`src/rtl/fabs_fadd_fcmp.sv`:
```
// Single-precision fadd / fabs / fcmp on AXI-Stream beats, flush-to-zero with round-to-nearest-even.
// Latency 2 cycles after acceptance; fully pipelined at one beat per cycle. FABS_FADD_FCMP_STATUS_EN adds m_axis_result_tuser.
// Backpressure: none; s_axis_tready is high whenever out of reset and results cannot be stalled.
module fabs_fadd_fcmp (
    input  logic        aclk,
    input  logic        aresetn,
    input  logic        s_axis_tvalid,
    output logic        s_axis_tready,
    input  logic [1:0]  s_axis_op,
    input  logic [31:0] s_axis_a_tdata,
    input  logic [31:0] s_axis_b_tdata,
    input  logic [5:0]  s_axis_operation_tdata,
    output logic        m_axis_result_tvalid,
    output logic [31:0] m_axis_result_tdata
`ifdef FABS_FADD_FCMP_STATUS_EN
    ,
    output logic [2:0]  m_axis_result_tuser
`endif
);

    typedef enum logic [1:0] {
        OP_FADD = 2'b00,
        OP_FABS = 2'b01,
        OP_FCMP = 2'b10,
        OP_RSVD = 2'b11
    } op_e;

    typedef struct packed {
        op_e         op;
        logic [31:0] a;
        logic [31:0] b;
        logic [5:0]  code;
    } beat_t;

    typedef struct packed {
        op_e         op;
        logic [31:0] dat;
        logic        nan;
        logic        inf;
        logic        inf_sgn;
        logic        zero_sgn;
        logic        sgn;
        logic [7:0]  exp;
        logic [27:0] sum;
    } mid_t;

    // ---------------- input capture ----------------
    logic  in_vld;
    beat_t in_dat;

    always_ff @(posedge aclk) begin
        if (!aresetn) begin
            s_axis_tready <= 1'b0;
            in_vld        <= 1'b0;
        end else begin
            s_axis_tready <= 1'b1;
            in_vld        <= s_axis_tvalid && s_axis_tready;
        end
    end

    always_ff @(posedge aclk) begin
        if (s_axis_tvalid && s_axis_tready) begin
            in_dat.op   <= op_e'(s_axis_op);
            in_dat.a    <= s_axis_a_tdata;
            in_dat.b    <= s_axis_b_tdata;
            in_dat.code <= s_axis_operation_tdata;
        end
    end

    // ---------------- stage 1: classify, align, add, compare ----------------
    logic        a_nan, b_nan, a_inf, b_inf, a_zro, b_zro;
    logic [30:0] a_mag, b_mag;
    logic        a_neg, b_neg;
    logic [23:0] a_man, b_man, x_man, y_man;
    logic        swap, x_sgn, y_sgn;
    logic [7:0]  x_exp, y_exp, exp_diff;
    logic [4:0]  shift_amt;
    logic [53:0] y_wide;
    logic [26:0] y_al;
    logic        cmp_un, cmp_lt, cmp_eq, cmp_gt, cmp_bit;
    mid_t        mid_nxt;

    always_comb begin
        a_nan = (in_dat.a[30:23] == 8'hFF) && (in_dat.a[22:0] != 23'd0);
        b_nan = (in_dat.b[30:23] == 8'hFF) && (in_dat.b[22:0] != 23'd0);
        a_inf = (in_dat.a[30:23] == 8'hFF) && (in_dat.a[22:0] == 23'd0);
        b_inf = (in_dat.b[30:23] == 8'hFF) && (in_dat.b[22:0] == 23'd0);
        // Subnormals collapse to a signed zero before anything else looks at them
        a_zro = (in_dat.a[30:23] == 8'd0);
        b_zro = (in_dat.b[30:23] == 8'd0);
        a_mag = a_zro ? 31'd0 : in_dat.a[30:0];
        b_mag = b_zro ? 31'd0 : in_dat.b[30:0];
        a_neg = in_dat.a[31] && !a_zro;
        b_neg = in_dat.b[31] && !b_zro;
        a_man = a_zro ? 24'd0 : {1'b1, in_dat.a[22:0]};
        b_man = b_zro ? 24'd0 : {1'b1, in_dat.b[22:0]};

        swap  = (b_mag > a_mag);
        x_sgn = swap ? in_dat.b[31]     : in_dat.a[31];
        y_sgn = swap ? in_dat.a[31]     : in_dat.b[31];
        x_exp = swap ? in_dat.b[30:23]  : in_dat.a[30:23];
        y_exp = swap ? in_dat.a[30:23]  : in_dat.b[30:23];
        x_man = swap ? b_man : a_man;
        y_man = swap ? a_man : b_man;

        // Guard/round/sticky alignment; shifts past 27 leave only the sticky bit
        exp_diff  = x_exp - y_exp;
        shift_amt = (exp_diff > 8'd27) ? 5'd27 : exp_diff[4:0];
        y_wide    = {y_man, 30'd0} >> shift_amt;
        y_al      = {y_wide[53:28], y_wide[27] | (|y_wide[26:0])};

        cmp_un = a_nan || b_nan;
        cmp_eq = (a_mag == b_mag) && (a_neg == b_neg);
        cmp_lt = (a_neg && !b_neg) ||
                 (!a_neg && !b_neg && (a_mag < b_mag)) ||
                 (a_neg && b_neg && (a_mag > b_mag));
        cmp_gt = !cmp_lt && !cmp_eq;
        cmp_bit = 1'b0;
        if (in_dat.code[2:0] == 3'b100) begin
            case (in_dat.code[5:3])
                3'd0:    cmp_bit = cmp_un;
                3'd1:    cmp_bit = !cmp_un && cmp_lt;
                3'd2:    cmp_bit = !cmp_un && cmp_eq;
                3'd3:    cmp_bit = !cmp_un && (cmp_lt || cmp_eq);
                3'd4:    cmp_bit = !cmp_un && cmp_gt;
                3'd5:    cmp_bit = cmp_un || !cmp_eq;
                3'd6:    cmp_bit = !cmp_un && (cmp_gt || cmp_eq);
                default: cmp_bit = 1'b0;
            endcase
        end

        mid_nxt.op = in_dat.op;
        case (in_dat.op)
            OP_FABS: mid_nxt.dat = {1'b0, in_dat.a[30:0]};
            OP_FCMP: mid_nxt.dat = {31'd0, cmp_bit};
            default: mid_nxt.dat = 32'd0;
        endcase
        mid_nxt.nan      = a_nan || b_nan || (a_inf && b_inf && (in_dat.a[31] ^ in_dat.b[31]));
        mid_nxt.inf      = a_inf || b_inf;
        mid_nxt.inf_sgn  = a_inf ? in_dat.a[31] : in_dat.b[31];
        mid_nxt.zero_sgn = in_dat.a[31] && in_dat.b[31];
        mid_nxt.sgn      = x_sgn;
        mid_nxt.exp      = x_exp;
        mid_nxt.sum      = (x_sgn ^ y_sgn) ? ({1'b0, x_man, 3'b000} - {1'b0, y_al})
                                           : ({1'b0, x_man, 3'b000} + {1'b0, y_al});
    end

    logic mid_vld;
    mid_t mid;

    always_ff @(posedge aclk) begin
        if (!aresetn) begin
            mid_vld <= 1'b0;
        end else begin
            mid_vld <= in_vld;
        end
    end

    always_ff @(posedge aclk) begin
        if (in_vld) begin
            mid <= mid_nxt;
        end
    end

    // ---------------- stage 2: normalise, round, pack ----------------
    logic [4:0]        lz;
    logic [26:0]       norm;
    logic signed [9:0] nexp, fexp;
    logic              round_up;
    logic [24:0]       rnd;
    logic [22:0]       frac;
    logic [31:0]       res_dat;

    always_comb begin
        lz = 5'd27;
        for (int i = 0; i <= 26; i++) begin
            if (mid.sum[i]) lz = 5'(26 - i);
        end
        if (mid.sum[27]) begin
            norm = {mid.sum[27:2], mid.sum[1] | mid.sum[0]};
            nexp = $signed({2'b00, mid.exp}) + 10'sd1;
        end else begin
            norm = mid.sum[26:0] << lz;
            nexp = $signed({2'b00, mid.exp}) - $signed({5'd0, lz});
        end
        round_up = norm[2] && (norm[1] || norm[0] || norm[3]);
        rnd      = {1'b0, norm[26:3]} + {24'd0, round_up};
        if (rnd[24]) begin
            fexp = nexp + 10'sd1;
            frac = rnd[23:1];
        end else begin
            fexp = nexp;
            frac = rnd[22:0];
        end

        if (mid.op != OP_FADD)      res_dat = mid.dat;
        else if (mid.nan)           res_dat = 32'h7FC0_0000;
        else if (mid.inf)           res_dat = {mid.inf_sgn, 8'hFF, 23'd0};
        else if (mid.sum == 28'd0)  res_dat = {mid.zero_sgn, 31'd0};
        else if (nexp <= 0)         res_dat = {mid.sgn, 31'd0};
        else if (fexp >= 255)       res_dat = {mid.sgn, 8'hFF, 23'd0};
        else                        res_dat = {mid.sgn, fexp[7:0], frac};
    end

    always_ff @(posedge aclk) begin
        if (!aresetn) begin
            m_axis_result_tvalid <= 1'b0;
            m_axis_result_tdata  <= 32'd0;
        end else begin
            m_axis_result_tvalid <= mid_vld;
            if (mid_vld) begin
                m_axis_result_tdata <= res_dat;
            end
        end
    end

`ifdef FABS_FADD_FCMP_STATUS_EN
    logic mid_inv;
    logic fadd_fin, res_ovf, res_unf;

    always_ff @(posedge aclk) begin
        if (in_vld) begin
            mid_inv <= ((in_dat.op == OP_FADD) && mid_nxt.nan) ||
                       ((in_dat.op == OP_FCMP) && cmp_un);
        end
    end

    always_comb begin
        fadd_fin = (mid.op == OP_FADD) && !mid.nan && !mid.inf && (mid.sum != 28'd0);
        res_unf  = fadd_fin && (nexp <= 0);
        res_ovf  = fadd_fin && (nexp > 0) && (fexp >= 255);
    end

    always_ff @(posedge aclk) begin
        if (!aresetn) begin
            m_axis_result_tuser <= 3'b000;
        end else if (mid_vld) begin
            m_axis_result_tuser <= {mid_inv, res_ovf, res_unf};
        end
    end
`endif

endmodule

```
`config.mk`:
```
export PLATFORM = ihp-sg13g2
export DESIGN_NAME = fabs_fadd_fcmp
export DESIGN_NICKNAME = d
export VERILOG_FILES = /design/src/rtl/fabs_fadd_fcmp.sv
export SDC_FILE = /design/constraint.sdc
export NUM_CORES = 1
export LEC_CHECK = 0
export BUFFER_PORTS_ARGS = -buffer_cell sg13g2_buf_1
export CAP_MARGIN = 25
export CORE_MARGIN = 18
export CORE_UTILIZATION = 50
export DETAILED_ROUTE_END_ITERATION = 7
export PLACE_DENSITY = 0.65
export RECOVER_POWER = 50
export SYNTH_ARGS = -nofsm -noshare
export SYNTH_HDL_FRONTEND = slang
export SYNTH_SLANG_ARGS = --single-unit
```
`constraint.sdc`:
```
create_clock -name aclk -period 13.38 [get_ports aclk]
set_input_delay 1.338 -clock aclk [delete_from_list [all_inputs] [get_ports aclk]]
set_output_delay 1.338 -clock aclk [all_outputs]
set_load 0.1 [all_outputs]
```
# Word level (Yosys, flattened, before mapping)
# Cells that the tools add are included.
# totals
inputBits	75
ff_bits	183
# classes
n_eq_ne	13
addsub	7
n_shift	2
reduce_logical	50
muxes	54
bitwise_logic	4
order_cmp	6
# op_table
cell	count
2-to-1 mux 5 bit	27
2-to-1 mux 32 bit	4
2-to-1 mux 31 bit	4
2-to-1 mux 24 bit	4
greater-than comparator 31 bit	2
one-hot mux 31 bit (2 select lines)	1
>> shifter 54 x 5 -> 54 bit	1
zero test 23 bit	2
nonzero test 23 bit	2
equality test 31 bit	1
< comparator 31 bit	1
adder 27 x 27 -> 28 bit	1
zero test 28 bit	1
2-to-1 mux 28 bit	1
subtractor 27 x 27 -> 28 bit	1
2-to-1 mux 27 bit	1
OR reduction 27 bit	1
left shift 27 x 5 -> 27 bit	1
adder 24 x 1 -> 25 bit	1
logical AND 1 bit	23
2-to-1 mux 23 bit	1
2-to-1 mux 10 bit	2
equality test 8 bit, second input constant	2
zero test 8 bit	2
other kinds (22)	49

# Longest topological paths before layout
# Gate-level depths: netlist (run 1).
# logic_depth
ltp_word	41
depth_mapped	44
mapped_depth_nobuf	30

# Worst setup path after synthesis (run 1)
# Ideal clock, no wire load.
# synth_path
kind	reg2reg
from	register in_dat[68] (netlist bit)
to	register mid[24] (netlist bit)
path_slack_ps	8298
period_less_slack_ps	5082
arrival_ps	4961
stages_incl_launch_ff	43
cell_sequence	dfrbpq_1 buf_16 or4_1 buf_2 buf_4 o21ai_1 buf_2 a21oi_1 or4_1 nor4_2 nand3_1 o21ai_1 buf_8 mux2_1 a221oi_1 buf_4 or2_2 buf_8 [7 not listed] buf_2 a221oi_1 or4_1 or4_1 buf_4 nand3_1 nand4_1 buf_1 a21oi_2 a221oi_1 nor4_2 o21ai_1 a21oi_2 a21oi_1 nor3_1 a22oi_1 xnor2_1 mux2_1
# synth_between
elab_chain_cells	12
elab_cells_between_ends	20
# synth_lines
item	line_no	text
start, declared	49	beat_t in_dat;
zero test 8 bit	89	a_zro = (in_dat.a[30:23] == 8'd0);
2-to-1 mux 31 bit	91	a_mag = a_zro ? 31'd0 : in_dat.a[30:0];
greater-than comparator 31 bit	98	swap = (b_mag > a_mag);
2-to-1 mux 8 bit, on equally long branches	101, 102	
subtractor 8 bit	107	exp_diff = x_exp - y_exp;
greater-than comparator 8 x 5 -> 1 bit	108	shift_amt = (exp_diff > 8'd27) ? 5'd27 : exp_diff[4:0];
2-to-1 mux 5 bit	108	
>> shifter 54 x 5 -> 54 bit	109	y_wide = {y_man, 30'd0} >> shift_amt;
OR reduction 27 bit	110	y_al = {y_wide[53:28], y_wide[27] | (|y_wide[26:0])};
OR 1 bit	110	
adder 27 x 27 -> 28 bit / subtractor 27 x 27 -> 28 bit (equally long branches)	145, 144	
2-to-1 mux 28 bit (*)	144	mid_nxt.sum = (x_sgn ^ y_sgn) ? ({1'b0, x_man, 3'b000} - {1'b0, y_al})
end signal, assigned	161	mid <= mid_nxt;
end, declared	149	mid_t mid;
# Mark *: on every way between the ends. The rest lies on a longest branch, timed or not.
# A chain may end at the register's enable or synchronous reset.

# Final worst setup path (run 1)
# layout_path
from	register in_dat[64] (netlist bit)
to	register mid[24] (netlist bit)
# Same word-level chain as after synthesis.

==> out/results.tsv, run 1 <==
stage	metric	value	unit
layout	Ant. Diodes	0	
global_routing	GR Util All Layers	12.6	%
min_path	Hold EP	m_axis_result_tdata[22]$_SDFFE_PN0P_	
worst_setup_path	Setup crit end kind	flop	
layout	nets	2796	
clocking	buffer count from post-CTS setup fixing	0	
worst_setup_path	Max stage delay on crit path	0.49	ns
min_path	beginning of the worst hold path	m_axis_result_tdata[22]$_SDFFE_PN0P_	
die	# IOs	109	
clocking	TritonCTS clock tree	built	
placed_design	Final Wtd Congestion	0.615	
logic_synthesis	sequential share of the synthesized area	26.8	%
power	Int Power	1.83	mW
global_routing	first-pass GRT wire length	127000	um
logic_synthesis	synthesized area per cell	13.0	um2
worst_setup_path	CP Max Fanout	8	
power	P_sw	1.33	mW
run_status	violated checks	max-fanout violations	
sta	worst slew pin tran	0.571	ns
power	Sw Share	42.0	%
layout	share of layout cells above drive strength 1	2.97	%
route	initial DRC count	1659	
logic_synthesis	most common cell in the netlist	o21ai_1	
worst_setup_path	RR Startpoint	in_dat[64]$_DFFE_PP_	
sta	# setup viols final	0	
sta	Setup Skew	0.0129	ns
global_routing	initial antenna violation count	0	
logic_synthesis	largest area contributor in the netlist	dfrbpq_1	
logic_synthesis	post-synthesis register bit count	182	
worst_setup_path	Crit path max-delay family	compound AO/OA/AOI/OAI gates	
worst_setup_path	Slowest cell on crit path	a221oi_1	
worst_setup_path	Crit Path Class	flop to flop	
power	Worst VDD drop	0.00193	V
logic_synthesis	Yosys cell types	39	
layout	synthesis-to-finish area growth	4.71	%
clocking	hold bufs inserted after CTS	0	
power	Leak	2040	nW
logic_synthesis	Synth Instances	2557	
worst_setup_path	crit start category	flop	
clocking	Sink Count	182	
route	Via density	6.98	
job	max-cap violation count	0	
logic_synthesis	synth warn	1	
placed_design	detailed placement HPWL	70900	um
route	drt drc	0	
run_status	status	complete, but fails checks	
die	Starting Density	51.0	%
sta	Final min period	7.26	ns
clocking	clock root buffer	buf_8	
die	die height	294	um
sta	Hold Vio Cnt, Final	0	
placed_design	PortBufs	108	
global_routing	grt total ovfl	0	
route	vias	19000	
worst_setup_path	cell depth of the worst setup path	34	
clocking	CTS clk-pin slew, worst paths	0.03	ns
worst_setup_path	Critical Path RT	13.64	ns
worst_setup_path	R2R cell count	34	
global_routing	vias in the first global route	18100	
min_path	Hold Path Class	flop to flop	
clocking	post-cts resize count	0	
sta	Slew HR	77.2	%
die	Rows	67	
sta	fmax	138	MHz
route	Final ANT Viol Nets	0	
power	total power	3.16	mW
worst_setup_path	number of buffers and inverters on the critical path	4	
power	Clock power frac	17.0	%
logic_synthesis	cell area after synthesis	0.0332	mm2
die	# Taps	0	
worst_setup_path	FF-to-FF End	mid[24]$_DFFE_PP_	
worst_setup_path	CP most frequent cell	o21ai_1	
sta	RSZ-0062 raised after global routing	no	
route	Routed WL per cell	31.4	um
power	Comb power frac	52.9	%
worst_setup_path	WP data arrival	7.52	ns
layout	fin cells	2729	
sta	max-fanout violation count	1	
die	die width	294	um
logic_synthesis	ranking of synthesized cells by area	dfrbpq_1 (27%), mux2_1 (9.7%), o21ai_1 (7.1%)	
power	PwrDens	90.8	mW/mm2
route	DRT Wirelength	85700	um
route	drt pass-1 iters	5	
min_path	WHS Path Cells	2	
logic_synthesis	Yosys top cell area share	26.8	%
power	sequential share of power	30.1	%
clocking	CTS buffer count	49	
sta	count of pins over their slew limit	0	
sta	part of the cycle the worst path needs	54.3	%
clocking	htree depth	5	
placed_design	cell count after placement	2670	
clocking	maximum buffer depth of the clock tree	3	
sta	setup TNS	0	ns
global_routing	pin count of the biggest net entering global routing	17	
clocking	Clock Latency Late Sink	0.38	ns
logic_synthesis	most common flop cell mapped by yosys	dfrbpq_1	
die	Core ar.	0.0652	mm2
die	total die area	0.0864	mm2
worst_setup_path	r2r setup slk	6.12	ns
logic_synthesis	Commonest cells post-synth	o21ai_1 (260), buf_1 (243), nand2_1 (225)	
how the worst max path moves through the flow:
stage                               startpoint                 to  slack (ns)
after floorplan           in_dat[68]$_DFFE_PP_  mid[24]$_DFFE_PP_        8.30
after global placement    in_dat[64]$_DFFE_PP_  mid[24]$_DFFE_PP_        6.64
after detailed placement  in_dat[64]$_DFFE_PP_  mid[24]$_DFFE_PP_        6.41
after CTS                 in_dat[64]$_DFFE_PP_  mid[24]$_DFFE_PP_        6.37
after global routing      in_dat[64]$_DFFE_PP_  mid[24]$_DFFE_PP_        5.66
final                     in_dat[64]$_DFFE_PP_  mid[24]$_DFFE_PP_        6.12
sequential cells by signal, indices dropped and copies added, names as in the netlist:
| signal | flops |
|---|---|
| mid | 74 |
| in_dat | 72 |
| m_axis_result_tdata | 32 |
| in_vld | 1 |
| m_axis_result_tvalid | 1 |
| mid_vld | 1 |
| s_axis_tready | 1 |
worst min-delay path, cell delays in order (launching register included):
cell	delay, ns
dfrbpq_1	0.18
nand2_1	0.04
o21ai_1	0.04
cells in the final DEF, fill, tap and decap left out, types with 66 or more instances in the layout:
cell	synthesis	final
buf_1	243	288
o21ai_1	260	260
nand2_1	225	225
a21oi_1	217	217
nor2_1	184	184
dfrbpq_1	182	182
tiehi	1	182
mux2_1	178	178
inv_1	128	138
nand3_1	93	93
nand2b_1	84	84
a22oi_1	77	77
nor3_1	74	74
xnor2_1	66	66
logic make-up (layout without fill, tap and decap cells):
group | Yosys count | after routing | synth area share [%]
flops | 182 | 182 | 26.8
other cells | 1 | 182 | 0.0218
xor+xnor | 87 | 87 | 3.80
compound gates | 659 | 659 | 19.9
simple gates | 949 | 949 | 25.5
mux | 195 | 195 | 11.7
buf+inv | 484 | 475 | 12.3
cell type report:
| class | instances | area (um2) |
|---|---|---|
| Clock buffer | 49 | 1500 |
| Tie cell | 182 | 1320 |
| Sequential cell | 182 | 8920 |
| Fill cell | 3868 | 30300 |
| Clock inverter | 10 | 54.4 |
| Timing Repair Buffer | 288 | 2090 |
| Multi-Input combinational cell | 1890 | 20200 |
| Inverter | 128 | 697 |
per-layer routing:
layer	vias up	track usage [%]	routed length [um]
Metal4	40	1.51	8420
Metal5	-	0.0841	537
Metal2	8736	29.5	38500
Metal3	1113	20.4	38300
Metal1	9151	-	-
stage by stage:
step / hold WS, ns / util, % / cell area (um2) / setup slack, ns
after floorplan: 0.278 / - / 34600 / 8.30
after global placement: 0.282 / 51.0 / 33300 / 6.64
after detailed placement: 0.278 / 51.0 / 33300 / 6.41
after CTS: 0.286 / 53.4 / 34800 / 6.37
after global routing: 0.312 / 53.4 / 34800 / 5.66
final: 0.286 / 53.4 / 34800 / 6.12
power groups by stage:
| stage | logic [mW] | clock network, mW | registers (mW) |
|---|---|---|---|
| after global routing | 1.81 | 0.566 | 0.963 |
| after detailed placement | 1.62 | 0 | 0.957 |
| after CTS | 1.63 | 0.542 | 0.951 |
| after floorplan | 1.39 | 0 | 0.891 |
| after global placement | 1.61 | 0 | 0.955 |
| final | 1.67 | 0.539 | 0.952 |
No activity file was read; power rests on OpenSTA's default activity.
==> inputs of run 2 (changes only) <==
--- a/config.mk
+++ b/config.mk
@@ -10,7 +10,7 @@
 export CORE_MARGIN = 18
 export CORE_UTILIZATION = 50
 export DETAILED_ROUTE_END_ITERATION = 7
-export PLACE_DENSITY = 0.65
+export PLACE_DENSITY = 0.67
 export RECOVER_POWER = 50
 export SYNTH_ARGS = -nofsm -noshare
 export SYNTH_HDL_FRONTEND = slang
==> constraint.sdc (replaced) <==
create_clock -name aclk -period 6 [get_ports aclk]
set_input_delay 0.6 -clock aclk [delete_from_list [all_inputs] [get_ports aclk]]
set_output_delay 0.6 -clock aclk [all_outputs]
set_load 0.1 [all_outputs]
==> run 2 against run 1 <==
The flow finishes with violations (max-fanout violations, negative setup slack). Sequential share of layout area decreased by 1.4 points. Non-clock buffer count increased by 229. Routed wire length increased by 5.4%. Count of clock-buffer cells in the layout unchanged. Global-route usage increased by 0.27 points. Final area increased by 6.2%. Largest power group unchanged. Register-to-register slack got worse by 6.4 ns.
==> out/results.tsv, run 2 (same netlist as run 1, synthesis figures left out) <==
stage	metric	value	unit
worst_setup_path	Crit path max-delay family	buffers and inverters	
die	# IOs	109	
clocking	TritonCTS clock tree	built	
sta	# setup viols final	1	
route	initial DRC count	1923	
global_routing	vias in the first global route	18600	
route	drt pass-1 iters	6	
route	drt drc	0	
clocking	CTS buffer count	49	
clocking	htree depth	5	
die	# Taps	0	
route	Via density	6.94	
sta	crit path setup slack, layout	-0.293	ns
layout	Util after Layout	56.7	%
power	PwrDens	203	mW/mm2
die	Core ar.	0.0652	mm2
sta	max-fanout violation count	1	
die	total die area	0.0864	mm2
die	die width	294	um
sta	Setup Skew	0.00938	ns
sta	worst slew pin tran	0.600	ns
global_routing	grt total ovfl	0	
placed_design	Placed Area	0.0341	mm2
placed_design	Final Wtd Congestion	0.613	
global_routing	first-pass GRT wire length	130000	um
route	DRT Wirelength	90300	um
clocking	Sink Count	182	
sta	Hold Vio Cnt, Final	0	
sta	Final min period	6.29	ns
clocking	clock root buffer	buf_8	
global_routing	initial antenna violation count	0	
clocking	hold bufs inserted after CTS	0	
sta	Slew HR	76.1	%
layout	share of layout cells above drive strength 1	6.46	%
run_status	violated checks	max-fanout violations, negative setup slack	
sta	count of pins over their slew limit	0	
layout	leading cell type in the layout, fill and taps excluded	buf_1	
sta	Hold WS	0.283	ns
layout	most frequent cells in the layout	buf_1 (446), o21ai_1 (260), nand2_1 (222), a21oi_1 (215), tiehi (182)	
worst_setup_path	Critical Path RT	6.25	ns
worst_setup_path	crit start category	flop	
worst_setup_path	Setup crit end kind	flop	
run_status	status	complete, but fails checks	
worst_setup_path	Max stage delay on crit path	0.23	ns
sta	RSZ-0062 raised after global routing	yes	
route	Final ANT Viol Nets	0	
worst_setup_path	CP most frequent cell	buf_1	
global_routing	pin count of the biggest net entering global routing	17	
clocking	CTS clk-pin slew, worst paths	0.03	ns
die	die height	294	um
worst_setup_path	number of buffers and inverters on the critical path	51	
layout	Largest Register	mid	
power	total power	7.52	mW
layout	synthesis-to-finish area growth	11.2	%
sta	part of the cycle the worst path needs	105	%
placed_design	PortBufs	108	
job	max-cap violation count	0	
route	vias	20500	
min_path	Hold Path Class	flop to flop	
clocking	Clock Latency Late Sink	0.38	ns
sta	fmax	159	MHz
worst_setup_path	CP Max Fanout	4	
layout	top flop regs	mid x74, in_dat x72, m_axis_result_tdata x32	
layout	final instance area	0.0370	mm2
worst_setup_path	Crit Path Class	flop to flop	
global_routing	GR Util All Layers	12.9	%
layout	max reg flops	74	
worst_setup_path	WP data arrival	6.54	ns
die	Rows	67	
route	Routed WL per cell	30.5	um
power	Leak	1930	nW
die	Starting Density	51.0	%
power	Worst VDD drop	0.00498	V
layout	nets	3025	
layout	Ant. Diodes	0	
worst_setup_path	Slowest cell on crit path	dfrbpq_1	
placed_design	Place WS	-0.189	ns
placed_design	detailed placement HPWL	72300	um
clocking	maximum buffer depth of the clock tree	3	
run 2: final timing paths:
check | endpoint | start | cells past startpoint | slack [ns]
setup / recovery | mid[41]$_SDFFCE_PN0P_ | in_dat[63]$_DFFE_PP_ | 66 | -0.29
setup reg to reg | mid[41]$_SDFFCE_PN0P_ | in_dat[63]$_DFFE_PP_ | 66 | -0.29
hold / removal | m_axis_result_tdata[22]$_SDFFE_PN0P_ | m_axis_result_tdata[22]$_SDFFE_PN0P_ | 2 | 0.28
hold reg to reg | m_axis_result_tdata[22]$_SDFFE_PN0P_ | m_axis_result_tdata[22]$_SDFFE_PN0P_ | 2 | 0.28
run 2: what timing repair did:
item | in CTS | in global routing
endpoints found under the hold margin | 0 | 0
setup buffers | 7 | 125
endpoints found under the setup margin | 8 | 31
gates resized for setup | 0 | 87
pin swaps | 3 | 69
run 2: worst reg2reg max path, delay by kind of cell (launching register included):
family	cells	stage delay [ns]
AND/OR/NAND/NOR	8	0.89
flip-flops	1	0.23
buffers and inverters	51	4.21
AO/OA/AOI/OAI	7	0.84
run 2: through the flow:
step | setup TNS (ns) | std cells
global route | -1.87 | 2958
detailed placement | -0.760 | 2767
floorplan | 0 | 2738
CTS | 0 | 2833
finish | -0.293 | 2958
global placement | 0 | 2767
run 2: power by group:
group	switching [mW]	total, mW	internal, mW
combinational	2.54	4.19	1.64
sequential	0.206	2.12	1.92
clock	0.412	1.21	0.797
run 2: final cells by class:
cell class                      count  area, um2
Timing Repair Buffer              517       4050
Sequential cell                   182       8930
Clock inverter                     10       54.4
Inverter                          128        697
Clock buffer                       49       1500
Tie cell                          182       1320
Fill cell                        3743      28200
Multi-Input combinational cell   1890      20400
run 2: per-layer routing:
metal	routed length, um	track usage, %	vias to the layer above
Metal1	-	-	9619
Metal2	40100	30.7	9427
Metal3	39900	21.0	1406
Metal4	9980	0.878	73
Metal5	337	0	-
